File: config.mk
export PLATFORM = ihp-sg13g2
export DESIGN_NAME = bcd_to_binary
export DESIGN_NICKNAME = d
export VERILOG_FILES = /design/src/rtl/bcd_to_binary.sv
export SDC_FILE = /design/constraint.sdc
export NUM_CORES = 1
export LEC_CHECK = 0
export ABC_CLOCK_PERIOD_IN_PS = 3120
export BUFFER_PORTS_ARGS = -buffer_cell sg13g2_buf_4
export CORE_MARGIN = 24
export CORE_UTILIZATION = 30
export CTS_BUF_LIST = sg13g2_buf_4 sg13g2_buf_8
export DETAILED_ROUTE_END_ITERATION = 10
export GPL_ROUTABILITY_DRIVEN = 0
export SLEW_MARGIN = 20
export SYNTH_ARGS = -nofsm -noshare
export SYNTH_HDL_FRONTEND = slang
export SYNTH_SLANG_ARGS = --single-unit
File: constraint.sdc
create_clock -name clk -period 3.12 [get_ports clk]
set_clock_uncertainty 0.15 [all_clocks]
set_input_delay 0.312 -clock clk [delete_from_list [all_inputs] [get_ports clk]]
set_output_delay 0.312 -clock clk [all_outputs]
set_load 0.01 [all_outputs]
File: src/rtl/bcd_to_binary.sv
// Sequential packed-BCD to unsigned binary converter using reverse double dabble.
// One conversion at a time, started by an en pulse and finished with a one-cycle rdy pulse.
module bcd_to_binary #(
  parameter int NUM_DIGITS = 4,
  parameter int BIN_W      = 14
) (
  input  logic                    clk,
  input  logic                    reset,
  input  logic                    en,
  input  logic [4*NUM_DIGITS-1:0] bcd_d_in,
  output logic [BIN_W-1:0]        bin_d_out,
  output logic                    rdy,
  output logic                    err,
  output logic                    busy
);

  localparam int BCD_W  = 4 * NUM_DIGITS;
  localparam int WORK_W = BCD_W + BIN_W;
  localparam int CNT_W  = $clog2(BIN_W + 1);
  localparam logic [CNT_W-1:0] CNT_LAST = CNT_W'(BIN_W);
  localparam logic [CNT_W-1:0] CNT_ONE  = CNT_W'(1);

  typedef enum logic [2:0] {
    IDLE     = 3'd0,
    VALIDATE = 3'd1,
    SHIFT    = 3'd2,
    ADJUST   = 3'd3,
    DONE     = 3'd4
  } state_t;

  state_t             state_q, state_d;
  logic [WORK_W-1:0]  work_q, work_d;
  logic [CNT_W-1:0]   cnt_q, cnt_d;
  logic               invalid_q, invalid_d;
  logic [BIN_W-1:0]   bin_q, bin_d;
  logic               rdy_q, rdy_d;
  logic               err_q, err_d;
  logic               busy_q, busy_d;

  logic [NUM_DIGITS-1:0] digit_bad;
  logic [BCD_W-1:0]      bcd_adj;
  logic                  any_bad;

  // Per-digit range check and the independent "subtract 3 if >= 8" correction.
  generate
    for (genvar gi = 0; gi < NUM_DIGITS; gi++) begin : g_digit
      logic [3:0] digit;
      assign digit            = work_q[BIN_W + 4*gi +: 4];
      assign digit_bad[gi]    = (digit > 4'd9);
      assign bcd_adj[4*gi +: 4] = (digit >= 4'd8) ? (digit - 4'd3) : digit;
    end
  endgenerate

  assign any_bad = |digit_bad;

  always_comb begin
    state_d   = state_q;
    work_d    = work_q;
    cnt_d     = cnt_q;
    invalid_d = invalid_q;
    bin_d     = bin_q;
    err_d     = err_q;
    rdy_d     = 1'b0;
    case (state_q)
      IDLE: begin
        if (en) begin
          work_d    = {bcd_d_in, {BIN_W{1'b0}}};
          cnt_d     = '0;
          invalid_d = 1'b0;
          state_d   = VALIDATE;
        end
      end
      VALIDATE: begin
        if (any_bad) begin
          invalid_d = 1'b1;
          state_d   = DONE;
        end else begin
          state_d   = SHIFT;
        end
      end
      SHIFT: begin
        work_d  = work_q >> 1;
        cnt_d   = cnt_q + CNT_ONE;
        state_d = ADJUST;
      end
      ADJUST: begin
        // The last pass sees an all-zero BCD field, so it changes nothing.
        work_d  = {bcd_adj, work_q[BIN_W-1:0]};
        state_d = (cnt_q == CNT_LAST) ? DONE : SHIFT;
      end
      DONE: begin
        if (invalid_q) begin
          bin_d = '0;
          err_d = 1'b1;
        end else begin
          bin_d = work_q[BIN_W-1:0];
          err_d = 1'b0;
        end
        rdy_d   = 1'b1;
        state_d = IDLE;
      end
      default: begin
        state_d = IDLE;
      end
    endcase
    busy_d = (state_d != IDLE);
  end

  always_ff @(posedge clk) begin
    if (reset) begin
      state_q   <= IDLE;
      work_q    <= '0;
      cnt_q     <= '0;
      invalid_q <= 1'b0;
      bin_q     <= '0;
      rdy_q     <= 1'b0;
      err_q     <= 1'b0;
      busy_q    <= 1'b0;
    end else begin
      state_q   <= state_d;
      work_q    <= work_d;
      cnt_q     <= cnt_d;
      invalid_q <= invalid_d;
      bin_q     <= bin_d;
      rdy_q     <= rdy_d;
      err_q     <= err_d;
      busy_q    <= busy_d;
    end
  end

  assign bin_d_out = bin_q;
  assign rdy       = rdy_q;
  assign err       = err_q;
  assign busy      = busy_q;

endmodule
==> results of run 1 <==
final cells by class:
type	instances	area (µm²)	share of cell area, %
clock buffers	9	130.6	2.052
clock inverters	1	5.443	0.08552
inverters	12	65.32	1.026
multi-input cells	239	2330	36.60
flip-flops and latches	55	2694	42.33
tie cells	55	399.2	6.271
repair buffers	67	740.3	11.63
report_power, final:
part	internal [mW]	switching, mW	total (mW)
Sequential	0.987	0.0230	1.01
Clock	0.108	0.149	0.258
Combinational	0.0679	0.0978	0.166
Total	1.16	0.270	1.43
flip-flops by register name, summed over array words and instances, names as in the netlist:
name       cells
bin_d_out     14
work_q        30
rdy            1
cnt_q          4
state_q        3
invalid_q      1
busy           1
err            1
critical path: cells and delay by family, from the launching register on:
kind	cells	cell delay [ps]
buffers and inverters	3	520
AND/OR/NAND/NOR	1	200
flip-flops	1	190
multiplexers	1	170
AO/OA/AOI/OAI	2	130
cells by family after synthesis:
kind of cell | synth area share, %
compound gates | 18.81
buf+inv | 7.103
flops | 49.76
mux | 1.005
other cells | 0.1340
simple gates | 23.19
worst max path at each step:
| stage | startpoint | endpoint | slack [ps] |
|---|---|---|---|
| CTS | state_q[1] | work_q[21] | 1630 |
| global route | state_q[0] | work_q[1] | 1500 |
| floorplan | en | work_q[15] | 2030 |
| detailed placement | state_q[1] | work_q[21] | 1650 |
| finish | state_q[1] | work_q[21] | 1640 |
| global placement | state_q[1] | work_q[21] | 1670 |
synthesized netlist by cell type, types with 4 or more instances:
| cell | count | area [µm²] |
|---|---|---|
| a21oi_1 | 36 | 326.6 |
| a221oi_1 | 8 | 116.1 |
| a22oi_1 | 23 | 249.5 |
| and2_1 | 8 | 72.58 |
| and4_1 | 5 | 72.58 |
| buf_1 | 7 | 50.80 |
| buf_2 | 4 | 36.29 |
| buf_4 | 8 | 116.1 |
| dfrbpq_1 | 55 | 2694 |
| inv_1 | 12 | 65.32 |
| nand2_1 | 19 | 137.9 |
| nand2b_1 | 8 | 72.58 |
| nand3b_1 | 21 | 266.7 |
| nand4_1 | 4 | 43.55 |
| nor2_1 | 27 | 196.0 |
| nor2b_1 | 15 | 136.1 |
| nor3_1 | 10 | 90.72 |
| o21ai_1 | 36 | 326.6 |
| or2_1 | 5 | 45.36 |
routing by layer:
metal   wire (µm)  vias up  GRT usage (%)
Metal5          0        -              0
Metal1          -     1381              -
Metal3       4694       43          6.972
Metal2       5214     1130          9.887
Metal4        145        0              0
cells in the final DEF, fill, tap and decap left out:
cell type,n
dfrbpq_1,55
tiehi,55
buf_4,44
o21ai_1,36
a21oi_1,36
buf_1,32
nor2_1,27
a22oi_1,23
nand3b_1,21
nand2_1,19
nor2b_1,15
inv_1,13
nor3_1,10
and2_1,8
a221oi_1,8
nand2b_1,8
or2_1,5
and4_1,5
nand4_1,4
nor2_2,3
mux2_1,3
nand3_1,3
and3_1,2
nand2_2,1
nand2b_2,1
nor4_1,1
==> impl_metrics.py, run 1 <==
metrics = {
    "worst_hold_path": {
        "min_path_type": "in2reg",
        "hold_depth": 3,
        "hp-start": "bcd_d_in[15]",
        "hold_end": "work_q[29]",
    },
    "timing": {
        "setup_tns_ps": 0,
        "timing.slew.headroom_pct": 90.32,
        "timing.final.hold_violations": 0,
        "tightest_slew_ps": 242.8,
        "whs_ps": 124.8,
        "fmaxAchievable_ghz": 0.6743,
        "setup_violations": 0,
        "period_share_pct": 47.53,
        "period_needed_ps": 1483,
        "worst_slack_ps": 1637,
        "drv_fanout": 0,
        "drv_slew": 0,
        "rsz0062_at_grt": "no",
    },
    "logic_synthesis": {
        "ys_seq_area_share_pct": 49.76,
        "syn-cell-area_um2": 5416,
        "postSynthCellCount": 330,
        "avgSynthCellArea_um2": 16.41,
        "ys_seq_elements": 55,
        "dominantRegCellSynth": "dfrbpq_1",
        "yosysUniqueCellTypes": 29,
        "yosys_warnings": 1,
    },
    "worst_setup_path": {
        "cpMaxStageDelayCell": "nand2b_2",
        "cp-start-kind": "flop",
        "max_stage_delay_ps": 200,
        "path_class": "reg2reg",
        "cp_data_arrival_time_ps": 1440,
        "worstPathCellList": "buf_1, nand2b_2, buf_1, buf_1, mux2_1, o21ai_1, a21oi_1",
        "endpoint_kind": "flop",
        "cp_max_fo": 8,
        "critPathRequiredTime_ps": 3080,
        "rr_endpoint": "work_q[21]",
        "r2r_slack_ps": 1640,
        "critPathMostFrequentCell": "buf_1",
        "reg2reg_depth": 7,
        "r2r-start": "state_q[1]",
    },
    "cts": {
        "cts_buffers": 9,
        "holdBufCountCts": 0,
        "cts_setup_buffers": 0,
        "clkSinkCount": 55,
        "cts_max_path_buffers": 2,
        "cts_tree": "built",
        "post_cts_resized": 0,
        "clock-root-buffer": "buf_4",
        "h-tree-depth": 3,
        "clkLatencyLatePin_ps": 240,
        "clk_pin_slew_ps": 50,
    },
    "final_layout": {
        "final_cells": 438,
        "fin_util_pct": 36.98,
        "syn2layout_area_growth_pct": 17.52,
        "antennaDiodeCount": 0,
        "drive_gt1_share_pct": 11.19,
        "design_area_um2": 6365,
        "nets": 458,
        "n_fill_cell": 1128,
    },
    "run_status": {
        "status": "finished, final reports clean",
    },
    "power_and_ir_drop": {
        "ir_drop_mv": 3.556,
        "power_density_nw_per_um2": 225.2,
        "p_leak_nw": 695.3,
        "power_mw": 1.434,
    },
    "floorplan": {
        "die_x_um": 182.4,
        "initial_core_util_pct": 31.47,
        "die_h_um": 182.4,
        "dieArea_um2": 33260,
        "rows": 34,
        "pin_count": 36,
        "tap_cells": 0,
        "core_area_um2": 17210,
    },
    "placed_design": {
        "dp.cells": 428,
        "dp_hpwl_um": 7812,
        "pre_cts_slack_ps": 1649,
        "io_buffer_count": 35,
        "place_area_um2": 6229,
    },
    "global_route": {
        "gr-total-overflow": 0,
        "grt_pass1_vias": 2578,
        "grt_max_degree": 9,
        "track_usage_pct": 4.140,
        "grt_pass1_wl_um": 16060,
        "antenna_found_initial": 0,
    },
    "detailed_routing": {
        "drc": 0,
        "firstDrtPassIters": 4,
        "drtIter0Drc": 105,
        "via_per_inst": 5.831,
        "ant_nets": 0,
        "wire_per_inst_um": 22.96,
        "dr_total_vias": 2554,
        "drt-total-wl_um": 10060,
    },
    "job": {
        "cap_viol_max_count": 0,
    },
}
Power figures use the tool's default switching activity.
==> run 2: changes to the inputs <==
--- a/config.mk
+++ b/config.mk
@@ -5,7 +5,7 @@
 export SDC_FILE = /design/constraint.sdc
 export NUM_CORES = 1
 export LEC_CHECK = 0
-export ABC_CLOCK_PERIOD_IN_PS = 3120
+export ABC_CLOCK_PERIOD_IN_PS = 1500
 export BUFFER_PORTS_ARGS = -buffer_cell sg13g2_buf_4
 export CORE_MARGIN = 24
 export CORE_UTILIZATION = 30
==> constraint.sdc (replaced) <==
create_clock -name clk -period 1.5 [get_ports clk]
set_clock_uncertainty 0.15 [all_clocks]
set_input_delay 0.15 -clock clk [delete_from_list [all_inputs] [get_ports clk]]
set_output_delay 0.15 -clock clk [all_outputs]
set_load 0.01 [all_outputs]
==> run 2 against run 1 <==
- non-clock buffer count up 8
- sequential share of layout area down 0.82 points
- hold slack worse by 110 ps
- critical path depth down 2
- core utilization up 0.73 points
- maximum frequency up 12%
- routed wire length down 0.72%
- final cell count up 1.8%
- combinational power up 120%
- setup slack worse by 1500 ps
- via count up 2.1%
- critical path type unchanged
==> impl_metrics.py, run 2 (same netlist as run 1, synthesis figures left out) <==
metrics = {
    "floorplan": {
        "die_x_um": 182.4,
        "core_area_um2": 17210,
        "initial_core_util_pct": 31.47,
        "rows": 34,
        "pin_count": 36,
        "tap_cells": 0,
        "dieArea_um2": 33260,
        "die_h_um": 182.4,
    },
    "global_route": {
        "track_usage_pct": 4.198,
        "use_metal2_pct": 10.32,
        "gr-total-overflow": 0,
        "antenna_found_initial": 0,
        "grt_pass1_vias": 2679,
        "metal3_usage_pct": 6.847,
        "grt_pass1_wl_um": 16360,
        "grt_util_metal4_pct": 0,
        "top_usage_layer": "Metal2",
        "grt_max_degree": 9,
    },
    "cts": {
        "clkSinkCount": 55,
        "holdBufCountCts": 5,
        "cts_tree": "built",
        "cts_setup_buffers": 0,
        "cts_max_path_buffers": 2,
        "post_cts_resized": 0,
        "clock-root-buffer": "buf_4",
        "h-tree-depth": 3,
        "clk_pin_slew_ps": 50,
        "clkLatencyLatePin_ps": 240,
        "cts_buffers": 9,
    },
    "detailed_routing": {
        "drt-total-wl_um": 9983,
        "firstDrtPassIters": 4,
        "dr_total_vias": 2608,
        "via_per_inst": 5.848,
        "drc": 0,
        "drtIter0Drc": 178,
        "ant_nets": 0,
        "wire_per_inst_um": 22.38,
    },
    "timing": {
        "period_share_pct": 87.98,
        "drv_slew": 0,
        "timing.slew.headroom_pct": 89.38,
        "timing.final.hold_violations": 0,
        "drv_fanout": 0,
        "setup_violations": 0,
        "worst_slack_ps": 180.4,
        "rsz0062_at_grt": "no",
        "period_needed_ps": 1320,
        "tightest_slew_ps": 266.4,
        "fmaxAchievable_ghz": 0.7578,
        "setup_tns_ps": 0,
    },
    "worst_hold_path": {
        "hold_depth": 3,
        "hold_end": "busy",
        "hp-start": "en",
        "min_path_type": "in2reg",
    },
    "worst_setup_path": {
        "cp_data_arrival_time_ps": 1270,
        "r2r_slack_ps": 180,
        "max_stage_delay_ps": 250,
        "cp-start-kind": "flop",
        "cpMaxStageDelayCell": "dfrbpq_1",
        "crit_start": "state_q[1]",
        "cp_max_fo": 8,
        "worstPathCellList": "or2_1, buf_1, a22oi_1, or2_1, o21ai_1",
        "path_class": "reg2reg",
        "path_buf_inv": 1,
        "critPathMostFrequentCell": "or2_1",
        "reg2reg_depth": 5,
        "endpoint_kind": "flop",
        "critPathRequiredTime_ps": 1450,
        "crit_family": "simple AND/OR/NAND/NOR gates",
        "rr_endpoint": "work_q[23]",
        "r2r-start": "state_q[1]",
    },
    "power_and_ir_drop": {
        "p_leak_nw": 692.4,
        "power_frac_comb_pct": 12.0,
        "power_density_nw_per_um2": 461.1,
        "p_switching_mw": 0.5571,
        "p_seq_share_pct": 70.4,
        "clockPowerShare_pct": 17.6,
        "swShare_pct": 18.61,
        "internal_power_mw": 2.435,
        "ir_drop_mv": 4.136,
    },
    "job": {
        "cap_viol_max_count": 0,
    },
    "final_layout": {
        "drive_gt1_share_pct": 11.88,
        "regMostFlops": "work_q",
        "largest_register_ffs": 30,
        "antennaDiodeCount": 0,
        "mostFrequentLayoutCells": "dfrbpq_1, tiehi, buf_4",
        "nets": 466,
        "syn2layout_area_growth_pct": 19.83,
    },
    "placed_design": {
        "io_buffer_count": 35,
        "pre_cts_slack_ps": 198.9,
        "dp_hpwl_um": 7870,
    },
    "run_status": {
        "status": "finished, final reports clean",
    },
}
## run 2: worst max-delay path by stage
stage / slack (ps) / endpoint / cells after the start
after floorplan: 480 / work_q[16] / 6
after global placement: 220 / work_q[23] / 5
after detailed placement: 200 / work_q[23] / 5
after CTS: 190 / work_q[23] / 5
after global routing: 60 / work_q[23] / 6
final: 180 / work_q[23] / 5
## run 2: area by class of cell
type / count / area, µm²
fill: 1115 / 10720
tie: 55 / 399.2
inverter: 12 / 65.32
clock inverter: 1 / 5.443
sequential: 55 / 2694
timing repair buffer: 75 / 865.5
multi-input combinational: 239 / 2330
clock buffer: 9 / 130.6
## run 2: power by group through the flow
stage	logic [mW]	clock network (mW)	registers [mW]
after floorplan	0.280	0	2.12
after global placement	0.343	0	2.13
after detailed placement	0.345	0	2.13
after CTS	0.356	0.558	2.10
after global routing	0.401	0.609	2.11
final	0.360	0.527	2.11
## run 2: through the flow
stage | hold slack [ps] | utilization, % | instances | cell area, µm² | total power [mW]
finish | 11.18 | 37.71 | 446 | 6490 | 2.993
global route | 1.348 | 37.71 | 446 | 6490 | 3.119
CTS | 7.711 | 37.71 | 446 | 6490 | 3.017
detailed placement | 139.5 | 36.44 | 431 | 6272 | 2.480
global placement | 134.4 | 36.44 | 431 | 6272 | 2.476
floorplan | 122.3 | - | 384 | 5808 | 2.395
## run 2: tightest hold or removal path: cells and delay by family
| kind | cells | cell delay (ps) |
|---|---|---|
| AND/OR/NAND/NOR | 2 | 100 |
| buffers and inverters | 1 | 80 |
## run 2: metal layers
layer   part of all wire, %  vias up  wire length, µm
Metal1                    -     1397                -
Metal2                   52     1165             5162
Metal3                   46       46             4575
Metal4                  2.5        0              245
Metal5                    0        -                0
==> run 3: changes to the inputs <==
--- a/config.mk
+++ b/config.mk
@@ -8,10 +8,11 @@
 export ABC_CLOCK_PERIOD_IN_PS = 1500
 export BUFFER_PORTS_ARGS = -buffer_cell sg13g2_buf_4
 export CORE_MARGIN = 24
-export CORE_UTILIZATION = 30
+export CORE_UTILIZATION = 60
 export CTS_BUF_LIST = sg13g2_buf_4 sg13g2_buf_8
 export DETAILED_ROUTE_END_ITERATION = 10
 export GPL_ROUTABILITY_DRIVEN = 0
+export PLACE_DENSITY = 0.84
 export SLEW_MARGIN = 20
 export SYNTH_ARGS = -nofsm -noshare
 export SYNTH_HDL_FRONTEND = slang
==> run 3 against run 2 <==
- clock power down 2%
- sequential share of layout area decreased by 0.10 points
- highest routed layer is now Metal5
- combinational power about the same
- die area down 39%
- register-to-register slack worse by 70 ps
- critical endpoint is now work_q[16]
- cell area grew 0.25%
- core utilization rose by 38 points
- critical path depth is the same
- power is 0.42% lower
- flip-flop and latch count unchanged
==> impl_metrics.py, run 3 (same netlist as run 1, synthesis figures left out) <==
metrics = {
    "placed_design": {
        "dp.cells": 431,
        "place_area_um2": 6254,
        "dp_hpwl_um": 7585,
        "io_buffer_count": 35,
    },
    "cts": {
        "clkSinkCount": 55,
        "cts_buffers": 9,
        "clk_pin_slew_ps": 50,
        "cts_setup_buffers": 0,
        "clock-root-buffer": "buf_4",
        "cts_max_path_buffers": 2,
        "clkLatencyLatePin_ps": 230,
        "h-tree-depth": 3,
        "cts_tree": "built",
    },
    "final_layout": {
        "design_area_um2": 6506,
        "regMostFlops": "work_q",
        "drive_gt1_share_pct": 11.61,
        "syn2layout_area_growth_pct": 20.13,
        "antennaDiodeCount": 0,
        "fin_util_pct": 75.85,
        "nets": 468,
        "largest_register_ffs": 30,
        "final_cells": 448,
        "mostFrequentLayoutCells": "dfrbpq_1, tiehi, buf_4",
    },
    "detailed_routing": {
        "dr_total_vias": 2658,
        "routed-wl-metal3_um": 4166,
        "via_per_inst": 5.933,
        "wl_metal4_um": 430,
        "wire_per_inst_um": 21.73,
        "ant_nets": 0,
        "drtIter0Drc": 220,
        "drc": 0,
        "drt-total-wl_um": 9734,
        "firstDrtPassIters": 4,
        "wl_metal2_um": 5128,
    },
    "power_and_ir_drop": {
        "p_leak_nw": 163.4,
        "p_switching_mw": 0.5475,
        "power_frac_comb_pct": 12.0,
        "p_seq_share_pct": 70.6,
        "swShare_pct": 18.37,
        "clockPowerShare_pct": 17.4,
        "internal_power_mw": 2.433,
        "ir_drop_mv": 3.960,
        "power_density_nw_per_um2": 458.0,
    },
    "floorplan": {
        "pin_count": 36,
        "die_h_um": 143.0,
        "core_area_um2": 8578,
        "initial_core_util_pct": 63.13,
        "rows": 24,
        "die_x_um": 143.0,
        "dieArea_um2": 20450,
        "tap_cells": 0,
    },
    "timing": {
        "setup_tns_ps": 0,
        "rsz0062_at_grt": "no",
        "setup_violations": 0,
        "period_share_pct": 92.61,
        "drv_fanout": 0,
        "drv_slew": 0,
        "tightest_slew_ps": 257.7,
        "timing.slew.headroom_pct": 89.72,
        "fmaxAchievable_ghz": 0.7199,
        "period_needed_ps": 1389,
        "timing.final.hold_violations": 0,
        "whs_ps": 30.02,
    },
    "job": {
        "cap_viol_max_count": 0,
    },
    "global_route": {
        "grt_max_degree": 9,
        "antenna_found_initial": 0,
        "track_usage_pct": 6.882,
        "gr-total-overflow": 0,
        "grt_pass1_wl_um": 16060,
        "grt_pass1_vias": 2723,
    },
    "worst_setup_path": {
        "crit_family": "simple AND/OR/NAND/NOR gates",
        "cp-start-kind": "flop",
        "path_buf_inv": 1,
        "worstPathCellList": "buf_1, nand2b_2, nor2_2, a221oi_1, o21ai_1",
        "cp_max_fo": 8,
        "path_class": "reg2reg",
        "max_stage_delay_ps": 250,
        "cp_data_arrival_time_ps": 1340,
        "critPathRequiredTime_ps": 1450,
        "endpoint_kind": "flop",
        "cpMaxStageDelayCell": "dfrbpq_1",
    },
    "run_status": {
        "status": "finished, final reports clean",
    },
    "worst_hold_path": {
        "min_path_type": "in2reg",
    },
}
## run 3: metal layers
metal / global-route usage [%] / vias to the layer above / share of wire [%]
Metal1: - / 1405 / -
Metal2: 17.51 / 1168 / 53
Metal3: 10.68 / 83 / 43
Metal4: 0.1611 / 2 / 4.4
Metal5: 0 / - / 0.082
## run 3: per-stage QoR
step	setup slack, ps	power, mW
2_1_floorplan	483.0	2.395
3_5_place_dp	132.6	2.468
6_report	110.8	2.980
4_1_cts	113.5	2.984
3_3_place_gp	216.8	2.460
5_1_grt	17.74	3.083
## run 3: worst paths after layout
| check | start | to | slack (ps) | depth (start not counted) |
|---|---|---|---|---|
| setup reg to reg | state_q[1] | work_q[16] | 110 | 5 |
| setup / recovery | state_q[1] | work_q[16] | 110 | 5 |
| hold / removal | bcd_d_in[5] | work_q[19] | 30 | 3 |
| hold reg to reg | bin_d_out[8] | bin_d_out[8] | 150 | 2 |
## run 3: worst register-to-register path, stage delays in order (launching register included)
cell      delay, ps
dfrbpq_1        250
buf_1           180
nand2b_2        180
nor2_2          250
a221oi_1        140
o21ai_1         120
## run 3: power groups by stage
| stage | registers, mW | clock network (mW) | logic, mW |
|---|---|---|---|
| final | 2.10 | 0.518 | 0.358 |
| after global routing | 2.11 | 0.579 | 0.396 |
| after CTS | 2.10 | 0.531 | 0.351 |
| after detailed placement | 2.13 | 0 | 0.338 |
| after global placement | 2.13 | 0 | 0.331 |
| after floorplan | 2.12 | 0 | 0.280 |
## run 3: layout make-up
class                   instances  area [µm²]
repair buffers                 77       881.8
clock inverters                 1       5.443
clock buffers                   9       130.6
multi-input cells             239        2330
fillers                       384        2072
inverters                      12       65.32
tie cells                      55       399.2
flip-flops and latches         55        2694
## run 3: repair_timing
| action | in CTS | in global routing |
|---|---|---|
| setup endpoints to repair | 0 | 6 |
| hold buffers | 7 | 0 |
| resized for setup | 0 | 1 |
| endpoints found under the hold margin | 7 | 0 |
